$ cat src/rtl/uart_tx_cfg.sv
`timescale 1ns/1ps
`default_nettype none
// ==========================================================================
// uart_tx_cfg : UART transmitter, configurable data/parity/stop framing
// Rev 1.0
// ==========================================================================
module uart_tx_cfg #(
   parameter int DATA_BITS  = 8,
   parameter int SB_TICKS   = 16,
   parameter int PARITY_EN  = 0,
   parameter int PARITY_ODD = 0,
   parameter int STOP_BITS  = 1
) (
   input  logic                 i_Clock,
   input  logic                 i_reset,
   input  logic                 i_bd,
   input  logic                 i_Tx_Start,
   input  logic [DATA_BITS-1:0] i_Tx_Byte,
   output logic                 o_Tx_Serial,
   output logic                 o_Tx_Active,
   output logic                 o_Tx_Done
);

   localparam int TW = (SB_TICKS > 1) ? $clog2(SB_TICKS) : 1;
   localparam int BW = (DATA_BITS > 1) ? $clog2(DATA_BITS) : 1;

   localparam logic [TW-1:0] c_TICK_LAST = TW'(SB_TICKS - 1);
   localparam logic [BW-1:0] c_BIT_LAST  = BW'(DATA_BITS - 1);
   localparam logic          c_STOP_LAST = (STOP_BITS == 2);
   localparam logic          c_PAR_ODD   = (PARITY_ODD != 0);
   localparam logic          c_PAR_EN    = (PARITY_EN != 0);

   localparam logic [2:0] c_IDLE   = 3'd0;
   localparam logic [2:0] c_START  = 3'd1;
   localparam logic [2:0] c_DATA   = 3'd2;
   localparam logic [2:0] c_PARITY = 3'd3;
   localparam logic [2:0] c_STOP   = 3'd4;

   logic [2:0]           state_q, state_d;
   logic [TW-1:0]        tick_q, tick_d;
   logic [BW-1:0]        bit_q, bit_d;
   logic                 stop_q, stop_d;
   logic [DATA_BITS-1:0] shift_q, shift_d;
   logic                 par_q, par_d;
   logic                 tx_q, tx_d;
   logic                 active_q, active_d;
   logic                 done_q, done_d;
   logic                 w_bit_end;

   assign w_bit_end = i_bd && (tick_q == c_TICK_LAST);

   always_comb begin
      state_d  = state_q;
      tick_d   = tick_q;
      bit_d    = bit_q;
      stop_d   = stop_q;
      shift_d  = shift_q;
      par_d    = par_q;
      active_d = active_q;
      done_d   = 1'b0;

      // The tick counter only runs inside a frame; the acceptance tick is not counted.
      if (state_q != c_IDLE && i_bd) begin
         tick_d = w_bit_end ? '0 : tick_q + 1'b1;
      end

      case (state_q)
         c_IDLE: begin
            if (i_Tx_Start) begin
               state_d  = c_START;
               shift_d  = i_Tx_Byte;
               par_d    = (^i_Tx_Byte) ^ c_PAR_ODD;
               tick_d   = '0;
               bit_d    = '0;
               stop_d   = 1'b0;
               active_d = 1'b1;
            end
         end
         c_START: begin
            if (w_bit_end) begin
               state_d = c_DATA;
               bit_d   = '0;
            end
         end
         c_DATA: begin
            if (w_bit_end) begin
               shift_d = shift_q >> 1;
               if (bit_q == c_BIT_LAST) begin
                  state_d = c_PAR_EN ? c_PARITY : c_STOP;
                  stop_d  = 1'b0;
               end else begin
                  bit_d = bit_q + 1'b1;
               end
            end
         end
         c_PARITY: begin
            if (w_bit_end) begin
               state_d = c_STOP;
               stop_d  = 1'b0;
            end
         end
         c_STOP: begin
            if (w_bit_end) begin
               if (stop_q == c_STOP_LAST) begin
                  state_d  = c_IDLE;
                  active_d = 1'b0;
                  done_d   = 1'b1;
               end else begin
                  stop_d = stop_q + 1'b1;
               end
            end
         end
         default: begin
            state_d  = c_IDLE;
            active_d = 1'b0;
         end
      endcase
   end

   // Line level is decoded from the next state so the pin itself is a flop.
   always_comb begin
      tx_d = 1'b1;
      case (state_d)
         c_START:  tx_d = 1'b0;
         c_DATA:   tx_d = shift_d[0];
         c_PARITY: tx_d = par_q;
         default:  tx_d = 1'b1;
      endcase
   end

   always_ff @(posedge i_Clock or negedge i_reset) begin
      if (!i_reset) begin
         state_q  <= c_IDLE;
         tick_q   <= '0;
         bit_q    <= '0;
         stop_q   <= 1'b0;
         shift_q  <= '0;
         par_q    <= 1'b0;
         tx_q     <= 1'b1;
         active_q <= 1'b0;
         done_q   <= 1'b0;
      end else begin
         state_q  <= state_d;
         tick_q   <= tick_d;
         bit_q    <= bit_d;
         stop_q   <= stop_d;
         shift_q  <= shift_d;
         par_q    <= par_d;
         tx_q     <= tx_d;
         active_q <= active_d;
         done_q   <= done_d;
      end
   end

   assign o_Tx_Serial = tx_q;
   assign o_Tx_Active = active_q;
   assign o_Tx_Done   = done_q;

endmodule
`default_nettype wire

$ cat config.mk
export PLATFORM = ihp-sg13g2
export DESIGN_NAME = uart_tx_cfg
export DESIGN_NICKNAME = d
export VERILOG_FILES = /design/src/rtl/uart_tx_cfg.sv
export SDC_FILE = /design/constraint.sdc
export NUM_CORES = 1
export LEC_CHECK = 0
export ABC_CLOCK_PERIOD_IN_PS = 1100
export BUFFER_PORTS_ARGS = -buffer_cell sg13g2_buf_2
export CAP_MARGIN = 5
export CORE_UTILIZATION = 50
export CTS_BUF_LIST = sg13g2_buf_4 sg13g2_buf_8
export DETAILED_ROUTE_END_ITERATION = 10
export PLACE_DENSITY = 0.79
export SETUP_SLACK_MARGIN = 0.15
export SKIP_CTS_REPAIR_TIMING = 1
export SLEW_MARGIN = 20
export SYNTH_ARGS = -nofsm -noshare
export SYNTH_HDL_FRONTEND = slang
export SYNTH_SLANG_ARGS = --single-unit
$ cat constraint.sdc
create_clock -name i_Clock -period 1.1 [get_ports i_Clock]
set_input_delay 0.22 -clock i_Clock [delete_from_list [all_inputs] [get_ports i_Clock]]
set_output_delay 0.22 -clock i_Clock [all_outputs]
set_load 0.03 [all_outputs]
# --- Word level (Yosys, flattened, before mapping) ---
# Index checks and enable logic that the tools add are counted.
totals:
  latch_bits: 0
  elab_cells: 80
  in_bits: 12
  out_inout_bits: 3
  romBits: 0
  mem_count: 0
  ram_bits: 0
  ff_bits: 23
classes:
  n_lt_le_gt_ge: 0
  n_reduce_logical: 14
  addsub: 3
  eq_ne: 17
  bitwise: 1
  muxes: 35
  n_div: 0
  shifts: 0
  mul: 0
op_table:
  columns: ["op", "n"]
  rows:
  - ["two-way mux 3 bit", 11]
  - ["two-way mux 4 bit", 4]
  - ["two-way mux 8 bit", 2]
  - ["inequality test 2 bit (second input constant)", 8]
  - ["one-hot mux 8 bit (2 select lines)", 1]
  - ["one-hot mux 3 bit (5 select lines)", 1]
  - ["== test 3 x 2 -> 1 bit (second input constant)", 4]
  - ["two-way mux 1 bit", 12]
  - ["one-hot mux 3 bit (3 select lines)", 1]
  - ["XOR reduction 8 bit", 1]
  - ["== test 3 x 1 -> 1 bit (second input constant)", 2]
  - ["== test 3 bit (second input constant)", 2]
  - ["one-hot mux 1 bit (3 select lines)", 2]
  - ["AND reduction 6 bit", 1]
  - ["nonzero test 3 bit", 2]
  - ["AND reduction 5 bit", 1]
  - ["adder 4 x 1 -> 4 bit (second input constant)", 1]
  - ["== test 4 bit (second input constant)", 1]
  - ["one-hot mux 1 bit (4 select lines)", 1]
  - ["AND reduction 4 bit", 1]
  - ["nonzero test 4 bit", 1]
  - ["adder 3 x 1 -> 3 bit (second input constant)", 1]
  - ["logical NOT 3 bit", 1]
  - ["AND reduction 3 bit", 1]
  - ["other kinds (6)", 7]

# --- Logic depth before layout (Yosys ltp) ---
# Gate-level depths: netlist (run 1).
depth:
  ltp_word: 6
  ltp_mapped: 6

# --- Worst setup path after synthesis (run 1) ---
# OpenSTA, ideal clock, no wires.
synth_path:
  path_type: "reg2reg"
  from: "reg tick_q[2]"
  to: "reg tx_q (netlist: o_Tx_Serial)"
  path_buffers: 1
  period_less_slack_ps: 974
  setup_ps: 125
  path_stages_with_launch: 7
  t_arrival_ps: 848
  setup_slack_ps: 126
  cell_sequence: "dfrbpq_1 -> and4_2 -> and4_1 -> buf_4 -> a22oi_1 -> nand3_1 -> a22oi_1"
synth_between:
  elab_chain_len: 6
  elab_cells_between_ends: 13
synth_rtl:
  columns: ["element", "line", "text"]
  rows:
  - ["start: declaration", "40", "logic [TW-1:0] tick_q, tick_d;"]
  - ["start signal: assignment", "144", "tick_q <= tick_d;"]
  - ["== test 4 bit (*)", "50", "assign w_bit_end = i_bd && (tick_q == c_TICK_LAST);"]
  - ["logical AND 1 bit (*)", "50", null]
  - ["two-way mux 3 bit, on equally long branches", null, null]
  - ["one-hot mux 3 bit (5 select lines)", "67", "case (state_q)"]
  - ["== test 3 x 2 -> 1 bit or == test 3 x 1 -> 1 bit (tied branches)", "123", "case (state_d)"]
  - ["one-hot mux 1 bit (3 select lines) (*)", "123", null]
  - ["end signal: assignment", "149", "tx_q <= tx_d;"]
  - ["end: declaration", "45", "logic tx_q, tx_d;"]
# Mark *: on every way between the ends. The rest lies on a longest branch, timed or not. The select of a mux whose other input is x is not followed.
# A chain may end at the register's enable or synchronous reset.

# --- Worst setup path after layout (run 1) ---
layout_path:
  from: "reg tick_q[1]"
  to: "reg bit_q[2]"
layout_between:
  elab_chain_len: 4
  elab_cells_between_ends: 5
layout_rtl:
  columns: ["element", "line", "text"]
  rows:
  - ["== test 4 bit (*)", "50", null]
  - ["logical AND 1 bit (*)", "50", null]
  - ["inequality test 2 bit (no line)", null, null]
  - ["AND reduction 5 bit (no line) (*)", null, null]
  - ["end signal: assignment", "145", "bit_q <= bit_d;"]
  - ["end: declaration", "41", "logic [BW-1:0] bit_q, bit_d;"]
# Mark *: on every way between the ends. The rest lies on a longest branch, timed or not.

==> results.sh, run 1 <==
export IMPL_finClkSkew_ns=0.00384
export IMPL_grt_max_degree=9
export IMPL_synth_area_leaders="dfrbpq_1 51%, xnor2_1 6.9%, nand2_1 5.2%"
export IMPL_yosys_area_share_simple=0.235
export IMPL_multi_input_area_um2=942
export IMPL_antenna_cells=0
export IMPL_fill_cells=201
export IMPL_layout_drive_gt1_share=0.248
export IMPL_antenna_found_initial=0
export IMPL_cts_buffers=5
export IMPL_synth_cell_types=29
export IMPL_drt_total_wl_um=3930
export IMPL_overflow=0
export IMPL_run_status="finished clean"
export IMPL_rows=16
export IMPL_netlist_area_mm2=0.00209
export IMPL_tightest_slew_ns=0.224
export IMPL_post_drt_wl_per_cell_um=23.8
export IMPL_clock_latency_ns=0.19
export IMPL_path_clk_slew_ns=0.05
export IMPL_area_sequential_mm2=0.00109
export IMPL_vias_per_cell=6.28
export IMPL_yosysTopAreaCell="dfrbpq_1"
export IMPL_firstDrtPassIters=4
export IMPL_period_needed_ns=1.03
export IMPL_setup_viol=0
export IMPL_min_path_type="in -> async"
export IMPL_area_growth_pct=17.6
export IMPL_grt_usage=0.0579
export IMPL_clock_path_buffers=2
export IMPL_ys_warn_count=1
export IMPL_drv_fanout=0
export IMPL_tapCellCount=0
export IMPL_first_iter_violations=93
export IMPL_timing_hold_violations_final=0
export IMPL_p_leak_nw=102
export IMPL_h_tree_depth=2
export IMPL_cts_tree="done"
export IMPL_clock_fmax_mhz=971
export IMPL_maxSlewViolCount=0
export IMPL_place_congestion=0.487
export IMPL_yosys_register_bits=22
export IMPL_ir_drop_mv=9.40
export IMPL_critPathRequiredTime_ns=1.17
export IMPL_maxSlewHeadroom=0.911
export IMPL_grt_pass1_vias=983
export IMPL_cts_sinks=22
export IMPL_rsz0062_at_grt="true"
export IMPL_grt_pass1_wl_um=6020
export IMPL_p_per_area_mw_per_mm2=1050
export IMPL_cap_violations=0
export IMPL_critPathMaxFanout=5
export IMPL_end_kind="register"
export IMPL_dieWidth_um=99.7
export IMPL_yosysMostFrequentCell="dfrbpq_1"
export IMPL_path_class="reg -> reg"
export IMPL_utilization=0.633
export IMPL_synthFlopType="dfrbpq_1"
export IMPL_worstSetupStartpointType="register"
export IMPL_nets=177
export IMPL_synth_comb_area_leader="simple AND/OR/NAND/NOR gates"
export IMPL_placed_area_mm2=0.00225
export IMPL_fp_coreArea_mm2=0.00389
export IMPL_root_buffer="buf_4"
export IMPL_remaining_drc_errors=0
export IMPL_arrival_ns=1.10
export IMPL_ys_seq_area_frac=0.515
export IMPL_r2r_worst_path_cells=5
export IMPL_synth_mux_area_frac=0
export IMPL_synthTopCellsByCount="22 x dfrbpq_1, 15 x nand2_1, 11 x inv_1, 10 x nor2_1, 10 x xnor2_1"
export IMPL_die_y_um=99.7
export IMPL_finalInstanceArea_mm2=0.00246
export IMPL_power_mw=2.58
export IMPL_die_area_mm2=0.00994
export IMPL_mappedNetlistNets=139
export IMPL_hold_slack_ns=0.213
export IMPL_synthXorXnorAreaFrac=0.0693
export IMPL_post_route_period_util=0.936
export IMPL_synth_top_area_share=0.515
export IMPL_synth_compound_area_frac=0.126
export IMPL_start_util=0.538
export IMPL_postSynthCellCount=127
export IMPL_num_vias=1036
export IMPL_portBuffers=14
export IMPL_dpl_hpwl_um=2910
export IMPL_ios=15
export IMPL_antenna_left=0
export IMPL_syn_area_per_cell_um2=16.5
[sequential cells by signal, summed over array words and instances, names as in the netlist]
name / flops
o_Tx_Active: 1
par_q: 1
o_Tx_Serial: 1
shift_q: 8
tick_q: 4
state_q: 3
bit_q: 3
o_Tx_Done: 1
[layout by cell type (no fill, tap or decap), drive strengths merged, types with 2 or more instances in the layout]
cell and count:
dfrbpq 22, buf 40, nor3 4, nand2 16, or2 2, a221oi 2, xnor2 10, nor2b 2
nor2 11, a22oi 9, and4 2, nand3 8, nand4 3, and2 3, a21oi 5, o21ai 6
inv 13, a21o 3
[critical path, cell delays in order (launching register included)]
cell and delay, ns:
dfrbpq_2 0.20, and4_2 0.21, nand2_2 0.09, a221oi_1 0.22, a21oi_1 0.12, a21oi_1 0.07
[logic make-up (layout without fill, tap and decap cells)]
| group | after synthesis | in the layout |
|---|---|---|
| AND/OR/NAND/NOR | 55 | 55 |
| AO/OA/AOI/OAI | 25 | 25 |
| flip-flops | 22 | 22 |
| buffers and inverters | 15 | 53 |
| XOR/XNOR | 10 | 10 |
[per-layer routing]
layer	routed length, µm	global-route usage	part of all wire	vias to the layer above
Metal5	0	0	0	-
Metal4	133	0	0.034	0
Metal3	1540	0.0818	0.39	39
Metal2	2250	0.160	0.57	468
Metal1	-	-	-	529
[report_power, final]
part	internal, mW	total [mW]	switching (mW)
Clock	0.173	0.351	0.178
Combinational	0.278	0.629	0.351
Sequential	1.48	1.60	0.120
Total	1.93	2.58	0.650
[metrics by stage]
stage / setup slack (ns) / setup TNS [ns] / std cells
2_1_floorplan: 0.144 / 0 / 127
3_3_place_gp: 0.0810 / 0 / 149
3_5_place_dp: -0.0286 / -0.0286 / 149
4_1_cts: -0.0417 / -0.0417 / 156
5_1_grt: 0.0454 / 0 / 165
6_report: 0.0704 / 0 / 165
[path summary, 6_finish.rpt]
check,start,end,slack [ns]
worst max-delay path,tick_q[1],bit_q[2],0.07
max in group asynchronous,i_reset,shift_q[7],0.60
worst min-delay path,i_reset,shift_q[4],0.21
worst max register to register,tick_q[1],bit_q[2],0.07
worst min register to register,shift_q[3],shift_q[3],0.30
min in group i_Clock,i_Tx_Byte[7],shift_q[7],0.22
[layout make-up]
class                   count  area share
clock inverters             2     0.00442
flip-flops and latches     22       0.442
inverters                  11      0.0243
clock buffers               5      0.0295
multi-input cells          90       0.382
repair buffers             35       0.117
Power figures use the tool's default switching activity.
==> run 2, diff against run 1 <==
Settings changed: CTS_BUF_LIST sg13g2_buf_4 sg13g2_buf_8 to sg13g2_buf_16.
==> run 2 against run 1 <==
Utilization grew 6.5 points. Critical path type unchanged. Total power grew 25%. Count of clock-buffer cells in the layout is the same. Clock power rose to 2.6 times the previous value. Flip-flop and latch count is the same. Maximum frequency down 1.7%. Wire length is 3.9% higher. Die area unchanged. Combinational power grew 10%. Design area increased by 10%. Sequential share of layout area down 4.1 points.
==> results.sh, run 2 (synthesis gave the netlist of run 1 again) <==
export IMPL_run_status="finished clean"
export IMPL_utilization=0.698
export IMPL_top_register="shift_q"
export IMPL_cts_tree="done"
export IMPL_critPathMaxFanout=5
export IMPL_min_path_type="in -> async"
export IMPL_largest_register_ffs=8
export IMPL_fp_coreArea_mm2=0.00389
export IMPL_period_needed_ns=1.05
export IMPL_arrival_ns=1.06
export IMPL_first_iter_violations=70
export IMPL_p_leak_nw=96.5
export IMPL_finalInstanceArea_mm2=0.00271
export IMPL_r2r_start="tick_q[1]"
export IMPL_antenna_cells=0
export IMPL_grt_busiest_layer="Metal2"
export IMPL_path_clk_slew_ns=0.02
export IMPL_h_tree_depth=2
export IMPL_start_util=0.538
export IMPL_tightest_slew_ns=0.234
export IMPL_cts_buffers=5
export IMPL_tapCellCount=0
export IMPL_instances_no_fill=171
export IMPL_p_sw_frac=0.230
export IMPL_p_seq_frac=0.501
export IMPL_dpl_hpwl_um=2910
export IMPL_grt_pass1_vias=989
export IMPL_largestRegisters="shift_q x8, tick_q x4"
export IMPL_final_cell_mix="21 x buf_1, 17 x buf_2, 16 x dfrbpq_1"
export IMPL_maxSlewHeadroom=0.907
export IMPL_cap_violations=0
export IMPL_root_buffer="buf_16"
export IMPL_hold_slack_ns=0.276
export IMPL_path_class="reg -> reg"
export IMPL_drt_total_wl_um=4080
export IMPL_drv_fanout=0
export IMPL_pwr_share_clk=0.284
export IMPL_grt_max_degree=9
export IMPL_die_area_mm2=0.00994
export IMPL_num_vias=1060
export IMPL_vias_per_cell=6.20
export IMPL_clock_path_buffers=2
export IMPL_worstSetupStartpointType="register"
export IMPL_comb_power_share=0.215
export IMPL_grtUsagemetal4=0
export IMPL_post_drt_wl_per_cell_um=23.9
export IMPL_metal3_usage=0.0844
export IMPL_post_route_period_util=0.952
export IMPL_grt_pass1_wl_um=6080
export IMPL_portBuffers=14
export IMPL_area_growth_pct=29.6
export IMPL_finClkSkew_ns=0.00209
export IMPL_overflow=0
export IMPL_timing_hold_violations_final=0
export IMPL_setup_slack_ns=0.0525
export IMPL_rows=16
export IMPL_r2r_worst_path_cells=5
export IMPL_clock_latency_ns=0.13
export IMPL_rsz0062_at_grt="true"
export IMPL_place_congestion=0.487
export IMPL_dieWidth_um=99.7
export IMPL_remaining_drc_errors=0
export IMPL_layout_drive_gt1_share=0.263
export IMPL_maxSlewViolCount=0
export IMPL_clock_fmax_mhz=955
export IMPL_ir_drop_mv=8.11
export IMPL_antenna_found_initial=0
export IMPL_metal2_usage=0.156
export IMPL_antenna_left=0
export IMPL_end_kind="register"
export IMPL_dp_cells=149
export IMPL_die_y_um=99.7
export IMPL_setup_tns_ns=0
export IMPL_placed_area_mm2=0.00225
export IMPL_place_ws_ns=-0.0286
export IMPL_cp_startpoint="tick_q[1]"
export IMPL_firstDrtPassIters=4
export IMPL_power_mw=3.22
export IMPL_cts_sinks=22
export IMPL_final_common_cell="buf_1"
export IMPL_p_int_mw=2.48
export IMPL_nets=183
export IMPL_switching_power_mw=0.742
export IMPL_p_per_area_mw_per_mm2=1190
export IMPL_grt_usage=0.0578
export IMPL_ios=15
export IMPL_setup_viol=0
export IMPL_critPathRequiredTime_ns=1.11
run 2: changes by cell type in the layout (fill, tap and decap cells not counted), sizes merged:
cell | previous run | this run
buf | 40 | 46
run 2: worst paths after layout:
path                              endpoint  slack (ns)
worst min-delay path            shift_q[4]        0.28
worst max register to register    bit_q[2]        0.05
max in group asynchronous       shift_q[0]        0.54
worst min register to register  shift_q[4]        0.29
min in group i_Clock            shift_q[7]        0.28
worst max-delay path              bit_q[2]        0.05
run 2: critical path, stage by stage (launching register included):
cell and delay, ns:
dfrbpq_2 0.19, and4_2 0.22, nand2_2 0.09, a221oi_1 0.23
a21oi_1 0.12, a21oi_1 0.07
run 2: layout make-up:
type	instances	area (µm²)
clock buffer	5	227
clock inverter	2	10.9
fill	174	1180
inverter	11	59.9
multi-input combinational	90	951
sequential	22	1090
timing repair buffer	41	377
run 2: layer usage:
metal / vias to the layer above / wire (µm)
Metal1: 539 / -
Metal2: 481 / 2270
Metal3: 40 / 1580
Metal4: 0 / 235
Metal5: - / 0
run 2: power groups by stage:
stage / registers [mW] / logic [mW] / clock network [mW]
floorplan: 1.57 / 0.396 / 0
global placement: 1.60 / 0.506 / 0
detailed placement: 1.60 / 0.536 / 0
CTS: 1.60 / 0.541 / 0.915
global route: 1.63 / 0.764 / 0.949
finish: 1.61 / 0.693 / 0.914
